$ cat src/rtl/narrow_32x16_tx.sv
// Narrowing transmitter: accepts a 32-bit value and emits it as 16-bit beats
// (truncate, saturate or two-beat word split), flagging values that do not
// survive a halfword sign-extension round trip and counting those events.
module narrow_32x16_tx (
    input  logic        clk,
    input  logic        rst,
    input  logic        in_valid,
    output logic        in_ready,
    input  logic [31:0] in_data,
    input  logic [1:0]  in_mode,
    output logic        out_valid,
    input  logic        out_ready,
    output logic [15:0] out_data,
    output logic        out_last,
    output logic        out_ovf,
    input  logic        clr_count,
    output logic [15:0] ovf_count
);

    typedef enum logic [1:0] {StIdle, StSendLo, StSendHi} state_t;

    state_t      state_q, state_d;
    logic [15:0] data_q, data_d;
    logic [15:0] hi_q, hi_d;
    logic        last_q, last_d;
    logic        ovf_q, ovf_d;
    logic [15:0] count_q, count_d;

    logic        in_ovf;
    logic [15:0] sat_data;
    logic        out_hs;
    logic        accept;

    // Overflow test and saturated value for the incoming word
    always_comb begin
        in_ovf   = !((&in_data[31:15]) || !(|in_data[31:15]));
        sat_data = in_data[15:0];
        if (in_ovf) begin
            sat_data = in_data[31] ? 16'h8000 : 16'h7FFF;
        end
    end

    // Handshakes; in_ready opens combinationally on a final-beat handshake
    always_comb begin
        out_valid = (state_q != StIdle);
        out_hs    = out_valid && out_ready;
        in_ready  = (state_q == StIdle) || (out_hs && last_q);
        accept    = in_valid && in_ready;
    end

    // Next-state logic; the output beat is held in registers so it is stable under stall
    always_comb begin
        state_d = state_q;
        data_d  = data_q;
        hi_d    = hi_q;
        last_d  = last_q;
        ovf_d   = ovf_q;
        if (out_hs) begin
            if (last_q) begin
                state_d = StIdle;
            end else begin
                state_d = StSendHi;
                data_d  = hi_q;
                last_d  = 1'b1;
                ovf_d   = 1'b0;
            end
        end
        // A new accept only happens when idle or on a final beat, so it wins cleanly
        if (accept) begin
            state_d = StSendLo;
            hi_d    = in_data[31:16];
            last_d  = !in_mode[1];
            ovf_d   = in_mode[1] ? 1'b0 : in_ovf;
            data_d  = (in_mode == 2'b01) ? sat_data : in_data[15:0];
        end
    end

    // Saturating overflow counter; clear beats a coincident increment
    always_comb begin
        count_d = count_q;
        if (clr_count) begin
            count_d = 16'h0000;
        end else if (accept && !in_mode[1] && in_ovf && (count_q != 16'hFFFF)) begin
            count_d = count_q + 16'd1;
        end
    end

    // State and datapath registers
    always_ff @(posedge clk or negedge rst) begin
        if (!rst) begin
            state_q <= StIdle;
            data_q  <= 16'h0000;
            hi_q    <= 16'h0000;
            last_q  <= 1'b0;
            ovf_q   <= 1'b0;
            count_q <= 16'h0000;
        end else begin
            state_q <= state_d;
            data_q  <= data_d;
            hi_q    <= hi_d;
            last_q  <= last_d;
            ovf_q   <= ovf_d;
            count_q <= count_d;
        end
    end

    // Output drive
    always_comb begin
        out_data  = data_q;
        out_last  = last_q;
        out_ovf   = ovf_q;
        ovf_count = count_q;
    end

endmodule

$ cat config.mk
export PLATFORM = asap7
export DESIGN_NAME = narrow_32x16_tx
export DESIGN_NICKNAME = d
export VERILOG_FILES = /design/src/rtl/narrow_32x16_tx.sv
export SDC_FILE = /design/constraint.sdc
export NUM_CORES = 1
export LEC_CHECK = 0
export BUFFER_PORTS_ARGS = -buffer_cell BUFx2_ASAP7_75t_R
export CELL_PAD_IN_SITES_DETAIL_PLACEMENT = 0
export CELL_PAD_IN_SITES_GLOBAL_PLACEMENT = 1
export CORE_UTILIZATION = 39
export CORNER = BC
export DETAILED_ROUTE_END_ITERATION = 10
export HOLD_SLACK_MARGIN = 2.0
export PLACE_DENSITY_LB_ADDON = 0.1
export SYNTH_ARGS = -nofsm -noshare
export SYNTH_HDL_FRONTEND = slang
export SYNTH_SLANG_ARGS = --single-unit
$ cat constraint.sdc
# times in ps, capacitances in fF
create_clock -name clk -period 250 [get_ports clk]
set_input_delay 50 -clock clk [delete_from_list [all_inputs] [get_ports clk]]
set_output_delay 50 -clock clk [all_outputs]
set_load 0.5 [all_outputs]
=== Yosys cells after proc, flatten, opt, wreduce, memory -nomap -nowiden ===
Index checks and enable logic that the tools add are counted.

* Input port bits: 39
* Flip-flop bits (word level): 52
* Output and inout port bits: 36

* Equal/unequal tests: 3
* Add/sub/neg operators: 1
* Multiplexer cells: 17
* Reductions and logical operators: 18

{| class="wikitable"
|+ Operators with widths
! cell !! count
|-
| 16-bit 2-to-1 mux || 8
|-
| 17-bit AND reduction || 1
|-
| 17-bit OR reduction || 1
|-
| 16-bit by 1-bit adder with 16-bit output (second input constant) || 1
|-
| 16-bit inequality test (second input constant) || 1
|-
| 1-bit logical AND || 6
|-
| 1-bit 2-to-1 mux || 6
|-
| 2-bit 2-to-1 mux || 3
|-
| 2-bit nonzero test || 3
|-
| 1-bit zero test || 3
|-
| 2-bit by 1-bit == test with 1-bit output (second input constant) || 1
|-
| 2-bit zero test || 1
|-
| 1-bit logical OR || 2
|-
| 2-bit by 1-bit inequality test with 1-bit output (second input constant) || 1
|-
| 2-bit AND reduction || 1
|}

=== Longest topological paths before layout ===
Gate-level depths: netlist (run 1).

* Depth in word-level cells: 10
* Mapped depth: 7

=== Worst setup path before layout (run 1) ===
OpenSTA, ideal clock, no wires.

* Kind: reg2reg
* From: register count_q[0], in the netlist ovf_count[0]
* To: register count_q[4], in the netlist ovf_count[4]
* Setup slack: 4.5 ps
* Buffers on the path: 1
* Arrival time: 230.7 ps
* Cell stages (with the launch flop): 8
* Cell sequence: DFFASRHQNx1 -> OR4x1 -> OR5x2 -> NOR2x2 -> AOI211x1 -> BUFx6f -> NAND2x1 -> AND3x2

* Word-level cells in the longest chain between the ends: 3
* Elaborated cells between the ends (all ways): 6

{| class="wikitable"
|+ Ends and longest elaborated chain
! element !! line !! source
|-
| start, declared || 27 || <nowiki>logic [15:0] count_q, count_d;</nowiki>
|-
| start signal, assigned || 103 || <nowiki>count_q <= count_d;</nowiki>
|-
| 16-bit by 1-bit adder with 16-bit output or 16-bit inequality test (tied branches) || 84, 83 ||
|-
| 16-bit 2-to-1 mux or 1-bit logical AND (tied branches) || 83 || <nowiki>end else if (accept && !in_mode[1] && in_ovf && (count_q != 16'hFFFF)) begin</nowiki>
|-
| 16-bit 2-to-1 mux or 2-bit nonzero test (tied branches) || n/a ||
|}

Parallel ways exist; a longest one is shown, timed or not. The select of a mux whose other input is x is not followed.
A chain may end at the register's enable or synchronous reset.

=== Worst setup path after layout (run 1) ===
* From: register count_q[3], in the netlist ovf_count[3]
* To: register count_q[5], in the netlist ovf_count[5]

Same word-level chain as after synthesis.

==> impl_metrics.tcl, run 1 <==
set metrics [dict create \
    antenna_cells 0 \
    drt-initial-drc-count 66 \
    min_delay_path_depth 2 \
    crit_required_ps 280 \
    maxCapViolCount 0 \
    wl_m4_um 78 \
    gp_congestion 0.528 \
    reg2regPathDepth 7 \
    cts_hold_buf 0 \
    relSlewSlack_pct 45.7 \
    holdWs_ps 10.9 \
    power_mw 0.874 \
    path_cells "OR4x1, OR5x2, NOR2x2, AOI211x1, BUFx6f, NAND2x2, AND3x2" \
    cts.sinks 52 \
    synth_seq_cells 52 \
    drive_gt1_share_pct 36.6 \
    worstMarginPinSlew_ps 174 \
    cts_tree "built" \
    post-cts-setup-buffers 0 \
    synth_area_per_cell_um2 0.147 \
    critPathArrivalTime_ps 270 \
    rows 37 \
    synth_top_area_share_pct 48.7 \
    cp-end-kind "flop" \
    crit_fanout 16 \
    num_vias 3046 \
    start_util_pct 39.9 \
    leakage_nw 23.7 \
    num-nets-final 448 \
    fin_crit_sh_pct 96.2 \
    track_usage_pct 7.32 \
    drt-m2-wl_um 379 \
    finalSetupTns_ps 0 \
    cts.repair.resized 0 \
    design_area_um2 51.3 \
    antenna_left 0 \
    ys.flop_type "DFFASRHQNx1" \
    dp_hpwl_um 680 \
    wire_per_inst_um 1.82 \
    grt_pass1_wl_um 1420 \
    first_pass_iters 2 \
    cp_slowest_cell "DFFASRHQNx1" \
    timing.fmax_ghz 4.16 \
    status "finished clean" \
    grt_start_max_net_pins 53 \
    cts_root_buf "BUFx2" \
    yosys-top-cells-area "DFFASRHQNx1 (49%), AO21x1 (6.3%), AO22x1 (4.9%), INVx1 (4.5%), NAND2x1 (4.3%)" \
    crit-reg2reg-launch "ovf_count[3]$_DFFE_PN0P_" \
    drc 0 \
    fp.dieW_um 12.2 \
    hp-start "out_ready" \
    io_pins 75 \
    setup_viol 0 \
    cts_made_buffers 5 \
    worstHoldPathType "input port to flop" \
    pre_cts_slack_ps 14.1 \
    grt_pass1_vias 2939 \
    ctsHtreeMaxLevel 2 \
    skew_ps 5.34 \
    whs_endpoint "state_q[0]$_DFFE_PN0P_" \
    rrSetupSlack_ps 10 \
    peakVddDrop_mv 6.39 \
    slew_violations 0 \
    netlist_area_um2 40.5 \
    syn2layout_area_growth_pct 26.7 \
    clock_latency_ps 44 \
    core_area_um2 101 \
    placed_area_um2 50.6 \
    layout_setup_ws_ps 9.55 \
    die_height_um 12.2 \
    synthArstFlopShare_pct 100 \
    path_clk_slew_ps 36 \
    rsz0062_at_grt "false" \
    dr_wl_m3_um 381 \
    start_kind "flop" \
    cpPeakStageDelay_ps 55 \
    vias_per_cell 6.29 \
    drt-total-wl_um 880 \
    synthCells 276 \
    hold_viol 0 \
    r2r_end "ovf_count[5]$_DFFE_PN0P_" \
    clk_path_buf_depth 2 \
    synth_top_area_cell "DFFASRHQNx1" \
    power_density_mw_per_mm2 17000 \
    worstSetupPathType "flop to flop" \
    ys_seq_area_share_pct 48.7 \
    gr-total-overflow 0 \
    yosys_warnings 1 \
    finalCriticalPeriod_ps 240 \
    place.port_buffers 74 \
    die-area_um2 149 \
    synth.distinct_cells 34 \
]
worst max-delay path by stage:
stage / from / to / slack [ps] / cells past startpoint
after global routing: ovf_count[3]$_DFFE_PN0P_ / ovf_count[5]$_DFFE_PN0P_ / 2 / 7
after detailed placement: in_data[30] / ovf_count[4]$_DFFE_PN0P_ / 14 / 8
after CTS: ovf_count[3]$_DFFE_PN0P_ / ovf_count[5]$_DFFE_PN0P_ / 11 / 7
after global placement: in_data[30] / ovf_count[4]$_DFFE_PN0P_ / 15 / 8
after floorplan: ovf_count[0]$_DFFE_PN0P_ / ovf_count[4]$_DFFE_PN0P_ / 5 / 7
final: ovf_count[3]$_DFFE_PN0P_ / ovf_count[5]$_DFFE_PN0P_ / 10 / 7
metrics by stage:
step | std cells | util [%]
detailed placement | 476 | 49.9
global placement | 476 | 49.9
CTS | 484 | 50.6
global route | 484 | 50.6
floorplan | 327 | -
finish | 484 | 50.6
cell usage after synthesis (7+ instances only):
| cell | instances |
|---|---|
| DFFASRHQNx1 | 52 |
| INVx1 | 42 |
| AO21x1 | 29 |
| NAND2x1 | 20 |
| AND2x2 | 17 |
| OA21x2 | 17 |
| AO22x1 | 15 |
| BUFx2 | 9 |
| OAI21x1 | 8 |
| OR4x1 | 8 |
| AND3x1 | 7 |
sequential cells by signal (all words and copies together), names as in the netlist:
register	cells
ovf_count	16
out_last	1
state_q	2
hi_q	16
out_data	16
out_ovf	1
cell type report:
class	count	area, um2
timing repair buffer	86	6.62
sequential	52	19.7
clock buffer	7	0.671
fill	614	50.1
multi-input combinational	170	18.0
inverter	42	1.84
tie	52	2.27
clock inverter	1	0.0729
tap	74	2.16
where the power goes:
| part | internal [mW] | leakage (nW) | switching, mW |
|---|---|---|---|
| Combinational | 0.166 | 17.3 | 0.148 |
| Clock | 0.0621 | 0.538 | 0.102 |
| Sequential | 0.364 | 5.91 | 0.0317 |
critical path: cells and delay by family, from the launching register on:
family	cells	cell delay, ps
simple gates	5	134
compound gates	1	12
buf+inv	1	22
flops	1	55
layer usage:
layer / global-route usage (%) / up-vias / share of wire, %
M7: 0 / - / 0
M6: 0 / 0 / 0
M5: 2.43 / 0 / 4.4
M4: 2.81 / 44 / 8.9
M3: 13.2 / 155 / 43
M2: 17.8 / 1682 / 43
M1: - / 1165 / -
layout by cell type, fill, tap and decap left out:
cell type | Yosys | layout
AND3x1 | 7 | 7
TIEHIx1 | 1 | 52
OR4x1 | 8 | 8
OR2x2 | 3 | 3
OAI21x1 | 8 | 8
BUFx12 | 0 | 1
OA211x2 | 2 | 2
NAND2x2 | 2 | 2
INVx1 | 42 | 42
AO21x1 | 29 | 29
OR3x1 | 5 | 5
OR5x2 | 1 | 1
AO21x2 | 1 | 1
NAND2x1 | 20 | 20
AO22x1 | 15 | 15
NOR2x2 | 1 | 1
AND3x2 | 5 | 5
AOI211x1 | 2 | 2
AND2x2 | 17 | 17
AND5x1 | 2 | 2
BUFx2 | 9 | 80
BUFx6f | 2 | 3
BUFx3 | 0 | 9
AO31x2 | 4 | 4
OR3x4 | 1 | 1
AO211x2 | 1 | 1
NOR2x1 | 4 | 4
NAND3x1 | 1 | 1
OAI22x1 | 1 | 1
AO32x1 | 1 | 1
AND4x1 | 3 | 3
OA21x2 | 17 | 17
OR5x1 | 5 | 5
DFFASRHQNx1 | 52 | 52
OR4x2 | 1 | 1
INVx3 | 0 | 1
AOI21x1 | 3 | 3
kinds of logic after synthesis:
kind of cell / count (synthesis) / synth area share (%)
other: 1 / 0.108
AND/OR/NAND/NOR: 86 / 20.6
buffers and inverters: 53 / 6.88
AO/OA/AOI/OAI: 84 / 23.8
flip-flops: 52 / 48.7
Note: power is estimated with default switching activity, not from simulation.
==> run 2, diff against run 1 <==
REMOVE_ABC_BUFFERS = 1   (was unset)
==> run 2 against run 1 <==
Compared with the run above:
- via count down 0.23%
- total power shrank 0.99%
- non-clock buffer count increased by 1
- first-iteration DRC count fell by 55%
- highest routed layer unchanged
- clock skew decreased by 1.2 ps
- register-to-register slack about the same
- global-route usage about the same
==> impl_metrics.tcl, run 2 (synthesis results as in run 1) <==
set metrics [dict create \
    vias_per_cell 6.27 \
    gr-total-overflow 0 \
    crit_buf_inv 1 \
    num_vias 3039 \
    finalSetupTns_ps 0 \
    pre_cts_slack_ps 12.7 \
    finalCriticalPeriod_ps 239 \
    drt-m2-wl_um 362 \
    clk_path_buf_depth 2 \
    drt-initial-drc-count 30 \
    drc 0 \
    power_mw 0.865 \
    path_cells "OR4x1, OR5x2, NOR2x2, AOI211x1, BUFx6f, NAND2x2, AND3x2" \
    start_kind "flop" \
    worstSetupPathType "flop to flop" \
    timing.fmax_ghz 4.18 \
    crit_fanout 16 \
    antenna_left 0 \
    cp-end-kind "flop" \
    num-nets-final 449 \
    layout_setup_ws_ps 10.6 \
    gp_congestion 0.529 \
    dp_hpwl_um 670 \
    cpPeakStageDelay_ps 54 \
    n_fill_cell 606 \
    topRoutingLayerUsed "M5" \
    slew_violations 0 \
    peakVddDrop_mv 5.15 \
    grt_pass1_vias 2933 \
    dr_wl_m3_um 396 \
    drt-total-wl_um 881 \
    first_pass_iters 2 \
    path_clk_slew_ps 35 \
    cpLargestDelayFamily "simple AND/OR/NAND/NOR gates" \
    worstHoldPathType "input port to async pin" \
    track_usage_pct 7.33 \
    cts.sinks 52 \
    drive_gt1_share_pct 36.7 \
    grt_pass1_wl_um 1400 \
    rows 37 \
    hold_viol 0 \
    clock_latency_ps 43 \
    fp.dieW_um 12.2 \
    antenna_cells 0 \
    place.port_buffers 74 \
    cts_hold_buf 0 \
    power_density_mw_per_mm2 16800 \
    wl_m4_um 83 \
    crit_required_ps 280 \
    grt_start_max_net_pins 30 \
    ctsHtreeMaxLevel 2 \
    fin_crit_sh_pct 95.8 \
    skew_ps 4.16 \
    io_pins 75 \
    leakage_nw 23.8 \
    final_common_cell "BUFx2" \
    worstMarginPinSlew_ps 89.7 \
    core_area_um2 101 \
    cts_root_buf "BUFx2" \
    post-cts-setup-buffers 0 \
    cts.repair.resized 0 \
    start_util_pct 39.9 \
    die_height_um 12.2 \
    status "finished clean" \
    cts_made_buffers 5 \
    cp_slowest_cell "DFFASRHQNx1" \
    relSlewSlack_pct 72.0 \
    setup_viol 0 \
    syn2layout_area_growth_pct 26.8 \
    maxCapViolCount 0 \
    rsz0062_at_grt "false" \
    cts_tree "built" \
    fin_util_pct 50.6 \
    die-area_um2 149 \
    critPathArrivalTime_ps 269 \
    wire_per_inst_um 1.82 \
    mostFrequentLayoutCells "BUFx2 (79), DFFASRHQNx1 (52), TIEHIx1 (52), INVx1 (42), AO21x1 (29)" \
]
run 2: cell count changes in the layout (fill, tap and decap cells not counted):
cell    before  now
BUFx12       1    0
BUFx2       80   79
BUFx3        9   10
BUFx8        0    1
INVx5        0    1
run 2: power by group:
| part | total (mW) | switching (mW) | internal [mW] |
|---|---|---|---|
| Sequential | 0.395 | 0.0315 | 0.364 |
| Clock | 0.156 | 0.104 | 0.0519 |
| Combinational | 0.315 | 0.149 | 0.165 |
| Total | 0.865 | 0.285 | 0.581 |
run 2: cell type report:
| class | count | area [um2] | area share [%] |
|---|---|---|---|
| sequential | 52 | 19.7 | 38.4 |
| timing repair buffer | 87 | 6.71 | 13.1 |
| clock buffer | 6 | 0.539 | 1.05 |
| tie | 52 | 2.27 | 4.43 |
| tap | 74 | 2.16 | 4.20 |
| clock inverter | 2 | 0.175 | 0.341 |
| multi-input combinational | 170 | 18.0 | 35.0 |
| inverter | 42 | 1.84 | 3.58 |
run 2: path summary, 6_finish.rpt:
check	start	endpoint	slack, ps	depth (start not counted)
min reg2reg	out_ovf$_DFFE_PN0P_	out_ovf$_DFFE_PN0P_	39	1
min	rst	ovf_count[1]$_DFFE_PN0P_	11	1
max in group asynchronous	rst	hi_q[13]$_DFFE_PN0P_	182	2
max	ovf_count[3]$_DFFE_PN0P_	ovf_count[5]$_DFFE_PN0P_	11	7
min in group clk	out_ready	state_q[0]$_DFFE_PN0P_	12	2
max reg2reg	ovf_count[3]$_DFFE_PN0P_	ovf_count[5]$_DFFE_PN0P_	11	7
run 2: worst register-to-register path: stages (launching register included):
cell and delay (ps):
DFFASRHQNx1 54, OR4x1 38, OR5x2 49, NOR2x2 15, AOI211x1 13, BUFx6f 23
NAND2x2 15, AND3x2 21
run 2: per-layer routing:
layer  up-vias  global-route usage, %
M1        1167                      -
M2        1673                   17.5
M3         153                   13.7
M4          46                   2.62
M5           0                   2.32
M6           0                      0
M7           -                      0
run 2: through the flow:
step	cell area, um2	instances	hold slack [ps]
floorplan	41.8	316	33.1
global placement	50.7	477	38.1
detailed placement	50.7	477	38.5
CTS	51.4	485	10.5
global route	51.4	485	10.0
finish	51.4	485	10.8
